**src/rtl/muldiv_pkg.sv**
```systemverilog
// Shared encodings for the iterative multiply/divide unit: op codes, FSM states, default width.
package muldiv_pkg;

    localparam int unsigned DEFAULT_WIDTH = 32;

    typedef enum logic [2:0] {
        OP_MULT  = 3'd0,
        OP_MULTU = 3'd1,
        OP_DIV   = 3'd2,
        OP_DIVU  = 3'd3,
        OP_MTHI  = 3'd4,
        OP_MTLO  = 3'd5
    } op_e;

    typedef enum logic [1:0] {
        ST_IDLE = 2'd0,
        ST_RUN  = 2'd1,
        ST_FIX  = 2'd2
    } state_e;

endpackage

```
**src/rtl/muldiv_step.sv**
```systemverilog
// One radix-2 iteration: shift-add multiply step or restoring divide step on {hi, lo} accumulators.
module muldiv_step
    import muldiv_pkg::*;
#(
    parameter int unsigned WIDTH = DEFAULT_WIDTH
) (
    input  logic             i_div,
    input  logic [WIDTH-1:0] i_hi,
    input  logic [WIDTH-1:0] i_lo,
    input  logic [WIDTH-1:0] i_opnd,
    output logic [WIDTH-1:0] o_hi,
    output logic [WIDTH-1:0] o_lo
);

    logic [WIDTH:0] w_sum;
    logic [WIDTH:0] w_shift;
    logic [WIDTH:0] w_diff;
    logic           w_ge;

    always_comb begin
        w_sum   = {1'b0, i_hi} + (i_lo[0] ? {1'b0, i_opnd} : '0);
        // Partial remainder stays below the divisor, so WIDTH+1 bits hold the signed trial result.
        w_shift = {i_hi, i_lo[WIDTH-1]};
        w_diff  = w_shift - {1'b0, i_opnd};
        w_ge    = ~w_diff[WIDTH];
        if (i_div) begin
            o_hi = w_ge ? w_diff[WIDTH-1:0] : w_shift[WIDTH-1:0];
            o_lo = {i_lo[WIDTH-2:0], w_ge};
        end else begin
            o_hi = w_sum[WIDTH:1];
            o_lo = {w_sum[0], i_lo[WIDTH-1:1]};
        end
    end

endmodule

```
**src/rtl/muldiv_unit.sv**
```systemverilog
// Iterative MULT/MULTU/DIV/DIVU with HI/LO registers and MTHI/MTLO.
// Define MULDIV_ABORT_EN to add the 'abort' flush input.
module muldiv_unit
    import muldiv_pkg::*;
#(
    parameter int unsigned WIDTH = DEFAULT_WIDTH,
    parameter int unsigned CNT_W = 6
) (
    input  logic             clk,
    input  logic             reset,
    input  logic             start,
    input  logic [2:0]       op,
    input  logic [WIDTH-1:0] A,
    input  logic [WIDTH-1:0] B,
`ifdef MULDIV_ABORT_EN
    input  logic             abort,
`endif
    output logic             busy,
    output logic             done,
    output logic [WIDTH-1:0] hi,
    output logic [WIDTH-1:0] lo
);

    state_e             r_state;
    state_e             w_state_next;
    logic [CNT_W-1:0]   r_cnt;
    logic [WIDTH-1:0]   r_acc_hi, r_acc_lo, r_opnd, r_a_raw, r_hi, r_lo;
    logic               r_is_div, r_neg_res, r_neg_rem, r_div_zero, r_done;

    logic               w_abort, w_op_md, w_signed, w_a_neg, w_b_neg, w_last;
    logic [WIDTH-1:0]   w_a_mag, w_b_mag, w_step_hi, w_step_lo, w_fix_hi, w_fix_lo;
    logic [2*WIDTH-1:0] w_prod;

`ifdef MULDIV_ABORT_EN
    assign w_abort = abort;
`else
    assign w_abort = 1'b0;
`endif

    assign w_op_md  = ~op[2];
    assign w_signed = (op == OP_MULT) || (op == OP_DIV);
    assign w_a_neg  = w_signed & A[WIDTH-1];
    assign w_b_neg  = w_signed & B[WIDTH-1];
    assign w_a_mag  = w_a_neg ? -A : A;
    assign w_b_mag  = w_b_neg ? -B : B;
    assign w_last   = (r_cnt == CNT_W'(WIDTH - 1));

    muldiv_step #(
        .WIDTH (WIDTH)
    ) u_step (
        .i_div  (r_is_div),
        .i_hi   (r_acc_hi),
        .i_lo   (r_acc_lo),
        .i_opnd (r_opnd),
        .o_hi   (w_step_hi),
        .o_lo   (w_step_lo)
    );

    always_comb begin
        w_prod   = {r_acc_hi, r_acc_lo};
        w_fix_hi = '0;
        w_fix_lo = '0;
        if (!r_is_div) begin
            if (r_neg_res) w_prod = -w_prod;
            {w_fix_hi, w_fix_lo} = w_prod;
        end else if (r_div_zero) begin
            // Divide by zero reports the raw dividend, not its magnitude.
            w_fix_hi = r_a_raw;
            w_fix_lo = '1;
        end else begin
            w_fix_hi = r_neg_rem ? -r_acc_hi : r_acc_hi;
            w_fix_lo = r_neg_res ? -r_acc_lo : r_acc_lo;
        end
    end

    always_ff @(posedge clk) begin
        if (reset) r_state <= ST_IDLE;
        else       r_state <= w_state_next;
    end

    always_comb begin
        w_state_next = r_state;
        unique case (r_state)
            ST_IDLE: if (start && !w_abort && w_op_md) w_state_next = ST_RUN;
            ST_RUN: begin
                if (w_abort)     w_state_next = ST_IDLE;
                else if (w_last) w_state_next = ST_FIX;
            end
            ST_FIX:  w_state_next = ST_IDLE;
            default: w_state_next = ST_IDLE;
        endcase
    end

    always_ff @(posedge clk) begin
        if (reset) begin
            r_cnt      <= '0;
            r_acc_hi   <= '0;
            r_acc_lo   <= '0;
            r_opnd     <= '0;
            r_a_raw    <= '0;
            r_hi       <= '0;
            r_lo       <= '0;
            r_is_div   <= 1'b0;
            r_neg_res  <= 1'b0;
            r_neg_rem  <= 1'b0;
            r_div_zero <= 1'b0;
            r_done     <= 1'b0;
        end else begin
            r_done <= 1'b0;
            unique case (r_state)
                ST_IDLE: begin
                    if (start && !w_abort) begin
                        if (w_op_md) begin
                            r_cnt      <= '0;
                            r_acc_hi   <= '0;
                            r_acc_lo   <= op[1] ? w_a_mag : w_b_mag;
                            r_opnd     <= op[1] ? w_b_mag : w_a_mag;
                            r_a_raw    <= A;
                            r_is_div   <= op[1];
                            r_neg_res  <= w_a_neg ^ w_b_neg;
                            r_neg_rem  <= w_a_neg;
                            r_div_zero <= (B == '0);
                        end else if (op == OP_MTHI) begin
                            r_hi <= A;
                        end else if (op == OP_MTLO) begin
                            r_lo <= A;
                        end
                    end
                end
                ST_RUN: begin
                    if (!w_abort) begin
                        r_acc_hi <= w_step_hi;
                        r_acc_lo <= w_step_lo;
                        r_cnt    <= r_cnt + 1'b1;
                    end
                end
                ST_FIX: begin
                    if (!w_abort) begin
                        r_hi   <= w_fix_hi;
                        r_lo   <= w_fix_lo;
                        r_done <= 1'b1;
                    end
                end
                default: ;
            endcase
        end
    end

    assign busy = (r_state != ST_IDLE);
    assign done = r_done;
    assign hi   = r_hi;
    assign lo   = r_lo;

endmodule

```
**config.mk**
```make
export PLATFORM = ihp-sg13g2
export DESIGN_NAME = muldiv_unit
export DESIGN_NICKNAME = d
export VERILOG_FILES = /design/src/rtl/muldiv_pkg.sv /design/src/rtl/muldiv_step.sv /design/src/rtl/muldiv_unit.sv
export SDC_FILE = /design/constraint.sdc
export NUM_CORES = 1
export LEC_CHECK = 0
export BUFFER_PORTS_ARGS = -buffer_cell sg13g2_buf_2
export CAP_MARGIN = 20
export CORE_ASPECT_RATIO = 0.75
export CORE_MARGIN = 24
export CORE_UTILIZATION = 40
export CTS_CLUSTER_SIZE = 7
export DETAILED_ROUTE_END_ITERATION = 10
export PLACE_DENSITY = 0.58
export SETUP_SLACK_MARGIN = 0.3
export SYNTH_ARGS = -nofsm -noshare
export SYNTH_HDL_FRONTEND = slang
export SYNTH_SLANG_ARGS = --single-unit
```
**constraint.sdc**
```tcl
create_clock -name clk -period 8.5 [get_ports clk]
set_clock_uncertainty 0.05 [all_clocks]
set_input_delay 2.55 -clock clk [delete_from_list [all_inputs] [get_ports clk]]
set_output_delay 2.55 -clock clk [all_outputs]
set_load 0.05 [all_outputs]
```
==> results of run 1 <==
-- report_power, final --
group / internal (uW) / total, uW / switching [uW]
logic: 145 / 402 / 256
clock network: 719 / 1070 / 352
registers: 1360 / 1390 / 34.0
-- flip-flops by register name (all words and copies together) (netlist names), 2 cells and up --
name	cells
hi	32
lo	32
r_a_raw	32
r_acc_hi	32
r_acc_lo	32
r_opnd	32
r_cnt	6
r_state	2
-- placed cells by master, fill, tap and decap left out, drive strengths merged --
| cell type | count |
|---|---|
| nand3 | 86 |
| or4 | 6 |
| a22oi | 50 |
| nand2 | 344 |
| xor2 | 68 |
| inv | 86 |
| nor3 | 67 |
| a21o | 50 |
| mux2 | 84 |
| o21ai | 273 |
| nor2 | 275 |
| and2 | 27 |
| nand4 | 38 |
| tiehi | 205 |
| or3 | 13 |
| or2 | 34 |
| a21oi | 232 |
| nor2b | 37 |
| dfrbpq | 205 |
| nor4 | 34 |
| and3 | 5 |
| a221oi | 100 |
| nand3b | 9 |
| xnor2 | 160 |
| nand2b | 109 |
| and4 | 7 |
| buf | 451 |
-- metal layers --
layer	vias to the layer above	routed length, um
Metal3	562	41780
Metal5	-	30
Metal4	4	3587
Metal1	9882	-
Metal2	9044	46410
-- worst paths after layout --
check         startpoint      endpoint  slack [ps]  cells past startpoint
min reg2reg   r_opnd[12]    r_opnd[12]         250                      2
max reg2reg  r_acc_lo[0]  r_acc_hi[30]        4450                     15
min           r_opnd[12]    r_opnd[12]         250                      2
max                 B[0]  r_acc_lo[31]        3540                     14
-- cells by family (layout without fill, tap and decap cells) --
logic type,Yosys count,count (layout),share of synthesized area (%)
simple gates,1091,1091,26.39
compound gates,705,705,20.66
buf+inv,460,537,10.38
xor+xnor,228,228,9.467
flops,205,205,28.73
mux,84,84,4.360
other cells,1,205,0.02076
-- cell type report --
cell class                      count  area, um2
Fill cell                        5489      48030
Multi-Input combinational cell   2108      21280
Sequential cell                   205      10040
Timing Repair Buffer              409       3213
Clock buffer                       42       1905
Tie cell                          205       1488
Inverter                           86      471.7
-- worst max-delay path: cells and delay by family --
family,cells,cell delay [ps]
simple gates,9,2080
mux,1,130
buf+inv,2,150
compound gates,2,150
-- per-stage QoR --
stage	total power, uW	hold WS [ps]
floorplan	1699	225.5
global placement	1789	234.3
detailed placement	1795	239.8
CTS	2863	246.6
global route	2957	263.6
finish	2865	245.6
==> load_flow_metrics.sql, run 1 <==
INSERT INTO impl_metrics (metric_group, metric, value, unit) VALUES
('placement', 'portBuffers', '135', ''),
('worst_setup_path', 'crit_required', '8590', 'ps'),
('sta', 'period_share', '58.39', '%'),
('yosys', 'synth_top_area_share', '28.73', '%'),
('global_route', 'antenna_found_initial', '0', ''),
('sta', 'period_needed', '4963', 'ps'),
('outcome', 'outcome', 'finished clean', ''),
('worst_setup_path', 'maximum_fanout_count_along_the_critical_path', '6', ''),
('yosys', 'synth_top_flop_cell', 'sg13g2_dfrbpq_1', ''),
('clocking', 'tritoncts_clock_tree', 'done', ''),
('clocking', 'cts_hold_repair.buffers', '0', ''),
('route', 'ant_nets', '0', ''),
('yosys', 'synth_seq_area_share', '28.73', '%'),
('global_route', 'grt_pass1_wl', '137700', 'um'),
('worst_setup_path', 'setup.worst_path.class', 'in -> reg', ''),
('floorplanning', 'core-area', '86430', 'um2'),
('worst_setup_path', 'worst_path_max_delay_cell', 'sg13g2_nor4_1', ''),
('floorplanning', 'tap_cells', '0', ''),
('route', 'drt_iter0_drc', '1188', ''),
('global_route', 'groute.layer.metal4.usage', '0.2299', '%'),
('yosys', 'postSynthRegisterBits', '205', ''),
('floorplanning', 'num_io_pins', '136', ''),
('sta', 'postLayoutSetupSlackWorst', '3537', 'ps'),
('finish', 'layout-drive-gt1-share', '6.481', '%'),
('global_route', 'grt_max_degree', '9', ''),
('sta', 'clock.fmax', '201.5', 'MHz'),
('sta', 'tns', '0', 'ps'),
('yosys', 'syn_inst', '2774', ''),
('floorplanning', 'die_height', '304.0', 'um'),
('clocking', 'postCtsResizedCells', '0', ''),
('yosys', 'synthesis.yosys.warnings', '1', ''),
('clocking', 'clkSlewWorstSetupHoldPaths', '20', 'ps'),
('yosys', 'cell_variety_after_synth', '36', ''),
('sta', 'timing_hold_violations_final', '0', ''),
('yosys', 'synthesis.area', '34960', 'um2'),
('floorplanning', 'initial_core_util', '40.45', '%'),
('finish', 'layout-area-overhead-vs-synth', '9.845', '%'),
('placement', 'hpwl_after_detailed_placement', '74490', 'um'),
('clocking', 'cts-buffers-inserted', '39', ''),
('worst_setup_path', 'slowest_delay', '400', 'ps'),
('sta', 'finalMaxSlewViolations', '0', ''),
('route', 'wl', '91810', 'um'),
('clocking', 'clk-insertion-delay-late', '270', 'ps'),
('yosys', 'synthTopCellsByCount', 'sg13g2_nand2_1 (344), sg13g2_buf_1 (293), sg13g2_nor2_1 (275)', ''),
('sta', 'worst-slew-pin-transition', '808.1', 'ps'),
('yosys', 'postSynthAreaPerCell', '12.60', 'um2'),
('sta', 'fanout_violations', '0', ''),
('route', 'detail_route.wl_per_cell', '30.05', 'um'),
('placement', 'placedCellCount', '3013', ''),
('global_route', 'gr-usage-metal2', '23.27', '%'),
('flow_run', 'max_cap_viols', '0', ''),
('power', 'worst_vdd_drop', '5665', 'uV'),
('worst_setup_path', 'critical_path.cell_chain', 'buf_2, nor4_1, nand4_1, nor4_2, nand4_1, nor4_1, nor2b_1, inv_1, o21ai_1, nand2_1, mux2_1, nand2_1, a22oi_1, nor2_1', ''),
('route', 'detail_route.first_pass.iterations', '5', ''),
('yosys', 'most_frequent_cell_after_synthesis', 'sg13g2_nand2_1', ''),
('clocking', 'clock_tree_root', 'sg13g2_buf_16', ''),
('global_route', 'grt_most_used_layer', 'Metal2', ''),
('route', 'detail_route.vias_per_cell', '6.380', ''),
('power', 'power_density', '74.61', 'nW/um2'),
('clocking', 'clock_tree.htree_level_count', '3', ''),
('yosys', 'netlist_top_cells_area', 'sg13g2_dfrbpq_1 (29%), sg13g2_nand2_1 (7.1%), sg13g2_o21ai_1 (7.1%)', ''),
('finish', 'nNetsFinal', '3124', ''),
('worst_setup_path', 'crit_arrival', '5050', 'ps'),
('finish', 'fin_util', '44.43', '%'),
('global_route', 'metal3_usage', '16.24', '%'),
('sta', 'relative_slew_slack', '67.77', '%'),
('global_route', 'grtUsageTotal', '9.762', '%'),
('yosys', 'netlist.top_cell.by_area', 'sg13g2_dfrbpq_1', ''),
('clocking', 'cts_setup_buffers', '0', ''),
('sta', 'grt_setup_unrepaired', 'no', ''),
('finish', 'n_antenna_cell', '0', '');
(Power assumes the default switching activity.)
==> run 2, diff against run 1 <==
==> constraint.sdc (replaced) <==
create_clock -name clk -period 5.05 [get_ports clk]
set_clock_uncertainty 0.05 [all_clocks]
set_input_delay 1.515 -clock clk [delete_from_list [all_inputs] [get_ports clk]]
set_output_delay 1.515 -clock clk [all_outputs]
set_load 0.05 [all_outputs]
==> run 2 against run 1 <==
  * Clock-buffer cell count did not move
  * Critical path depth stayed put
  * Worst setup slack got worse by 2400 ps
  * Clock power rose by 69%
  * Via count grew 0.47%
  * Global-route usage rose by 0.10 points
  * Final area increased by 0.11%
  * Critical endpoint unchanged
==> load_flow_metrics.sql, run 2 (synthesis results as in run 1) <==
INSERT INTO impl_metrics (metric_group, metric, value, unit) VALUES
('floorplanning', 'die_w', '389.4', 'um'),
('power', 'power_leakage', '3.138', 'uW'),
('sta', 'clock.fmax', '257.7', 'MHz'),
('route', 'detail_route.vias_per_cell', '6.398', ''),
('sta', 'finalMaxSlewViolations', '0', ''),
('worst_setup_path', 'crit_path_end_kind', 'register', ''),
('outcome', 'outcome', 'finished clean', ''),
('worst_setup_path', 'crit_arrival', '3970', 'ps'),
('global_route', 'groute.layer.metal4.usage', '0.2582', '%'),
('global_route', 'grt_overflow', '0', ''),
('clocking', 'clkSlewWorstSetupHoldPaths', '20', 'ps'),
('floorplanning', 'die_height', '304.0', 'um'),
('sta', 'setup-violations-final', '0', ''),
('sta', 'period_share', '76.84', '%'),
('finish', 'n_antenna_cell', '0', ''),
('route', 'dr_total_vias', '19580', ''),
('global_route', 'grt_pass1_vias', '19370', ''),
('finish', 'mostFrequentLayoutCell', 'sg13g2_nand2_1', ''),
('clocking', 'max-clock-path-buffers', '3', ''),
('floorplanning', 'die_area', '118400', 'um2'),
('route', 'detail_route.wl_per_cell', '30.08', 'um'),
('power', 'power_density', '125.5', 'nW/um2'),
('sta', 'period_needed', '3880', 'ps'),
('sta', 'fin_hold_ws', '245.2', 'ps'),
('sta', 'worst-slew-pin-transition', '763.3', 'ps'),
('floorplanning', 'fp-row-count', '67', ''),
('worst_setup_path', 'crit_required', '5140', 'ps'),
('global_route', 'grt_pass1_wl', '139300', 'um'),
('global_route', 'grtUsageTotal', '9.862', '%'),
('finish', 'fill_cells', '5495', ''),
('clocking', 'cts_setup_buffers', '0', ''),
('route', 'ant_nets', '0', ''),
('route', 'route.detailed.drc', '0', ''),
('sta', 'timing_hold_violations_final', '0', ''),
('flow_run', 'max_cap_viols', '0', ''),
('route', 'drt_iter0_drc', '1373', ''),
('clocking', 'tritoncts_clock_tree', 'done', ''),
('clocking', 'clock_tree_root', 'sg13g2_buf_16', ''),
('route', 'wl', '92080', 'um'),
('sta', 'fanout_violations', '0', ''),
('finish', 'layout-area-overhead-vs-synth', '9.970', '%'),
('global_route', 'grt_most_used_layer', 'Metal2', ''),
('power', 'worst_vdd_drop', '3187', 'uV'),
('sta', 'grt_setup_unrepaired', 'no', ''),
('worst_setup_path', 'regToRegSetupSlack', '1260', 'ps'),
('floorplanning', 'num_io_pins', '136', ''),
('global_route', 'metal3_usage', '16.31', '%'),
('clocking', 'postCtsResizedCells', '0', ''),
('floorplanning', 'initial_core_util', '40.45', '%'),
('worst_setup_path', 'setup.worst_path.class', 'in -> reg', ''),
('sta', 'tns', '0', 'ps'),
('hold_path', 'timing.hold.worst.class', 'reg -> reg', ''),
('finish', 'layout-drive-gt1-share', '6.468', '%'),
('global_route', 'gr-usage-metal2', '23.61', '%'),
('floorplanning', 'tap_cells', '0', ''),
('clocking', 'cts-buffers-inserted', '39', ''),
('floorplanning', 'core-area', '86430', 'um2'),
('placement', 'finalWeightedCongestion', '0.4986', ''),
('route', 'detail_route.first_pass.iterations', '4', ''),
('worst_setup_path', 'timing.critical_path.from_type', 'input pin', ''),
('placement', 'portBuffers', '135', ''),
('placement', 'hpwl_after_detailed_placement', '74990', 'um'),
('clocking', 'clock_tree.htree_level_count', '3', ''),
('sta', 'relative_slew_slack', '69.56', '%'),
('clocking', 'cts.sinks', '205', ''),
('clocking', 'clk-insertion-delay-late', '270', 'ps'),
('finish', 'nNetsFinal', '3130', ''),
('worst_setup_path', 'maximum_fanout_count_along_the_critical_path', '6', ''),
('global_route', 'grt_max_degree', '9', ''),
('clocking', 'cts_hold_repair.buffers', '0', ''),
('finish', 'commonest_cells_after_routing_fill_and_taps_aside', 'sg13g2_nand2_1 (344), sg13g2_buf_1 (280), sg13g2_nor2_1 (275)', ''),
('global_route', 'antenna_found_initial', '0', '');
-- run 2: cell count changes in the layout (fill, tap and decap cells not counted), sizes merged --
cell  change
buf       +6
-- run 2: metal layers --
| metal | wire length, um | share of wire [%] | vias to the layer above |
|---|---|---|---|
| Metal5 | 57 | 0.062 | - |
| Metal4 | 3826 | 4.2 | 5 |
| Metal3 | 41860 | 45 | 607 |
| Metal2 | 46340 | 50 | 9076 |
| Metal1 | - | - | 9896 |
-- run 2: report_power, final --
part	switching (uW)	internal [uW]
sequential	56.6	2280
clock	594	1210
combinational	432	245
-- run 2: path summary, 6_finish.rpt --
kind / from / to / cells past startpoint
worst max-delay path: B[0] / r_acc_lo[31] / 14
worst max register to register: r_acc_hi[4] / r_acc_hi[1] / 18
worst min-delay path: r_a_raw[23] / r_a_raw[23] / 2
worst min register to register: r_a_raw[23] / r_a_raw[23] / 2
-- run 2: area by class of cell --
class | count | area (um2) | area share [%]
multi-input cells | 2108 | 21280 | 55.35
repair buffers | 415 | 3257 | 8.471
tie cells | 205 | 1488 | 3.870
clock buffers | 42 | 1905 | 4.955
inverters | 86 | 471.7 | 1.227
flip-flops and latches | 205 | 10040 | 26.12
-- run 2: metrics by stage --
| step | std cells | total power [uW] | setup WS, ps | instance area [um2] | utilization (%) |
|---|---|---|---|---|---|
| floorplan | 2978 | 2859 | 1579 | 36440 | - |
| global placement | 3019 | 3010 | 985.4 | 36540 | 42.28 |
| detailed placement | 3019 | 3020 | 956.4 | 36540 | 42.28 |
| CTS | 3061 | 4824 | 1247 | 38450 | 44.48 |
| global route | 3061 | 4980 | 994.4 | 38450 | 44.48 |
| finish | 3061 | 4823 | 1170 | 38450 | 44.48 |
-- run 2: critical path: stages --
cell	delay, ps
sg13g2_buf_2	100
sg13g2_nor4_1	360
sg13g2_nand4_1	330
sg13g2_nor4_2	260
sg13g2_nand4_1	410
sg13g2_nor4_1	290
sg13g2_nor2b_1	180
sg13g2_inv_1	60
sg13g2_o21ai_1	90
sg13g2_nand2_1	80
sg13g2_mux2_1	120
sg13g2_nand2_1	40
sg13g2_a22oi_1	60
sg13g2_nor2_1	70
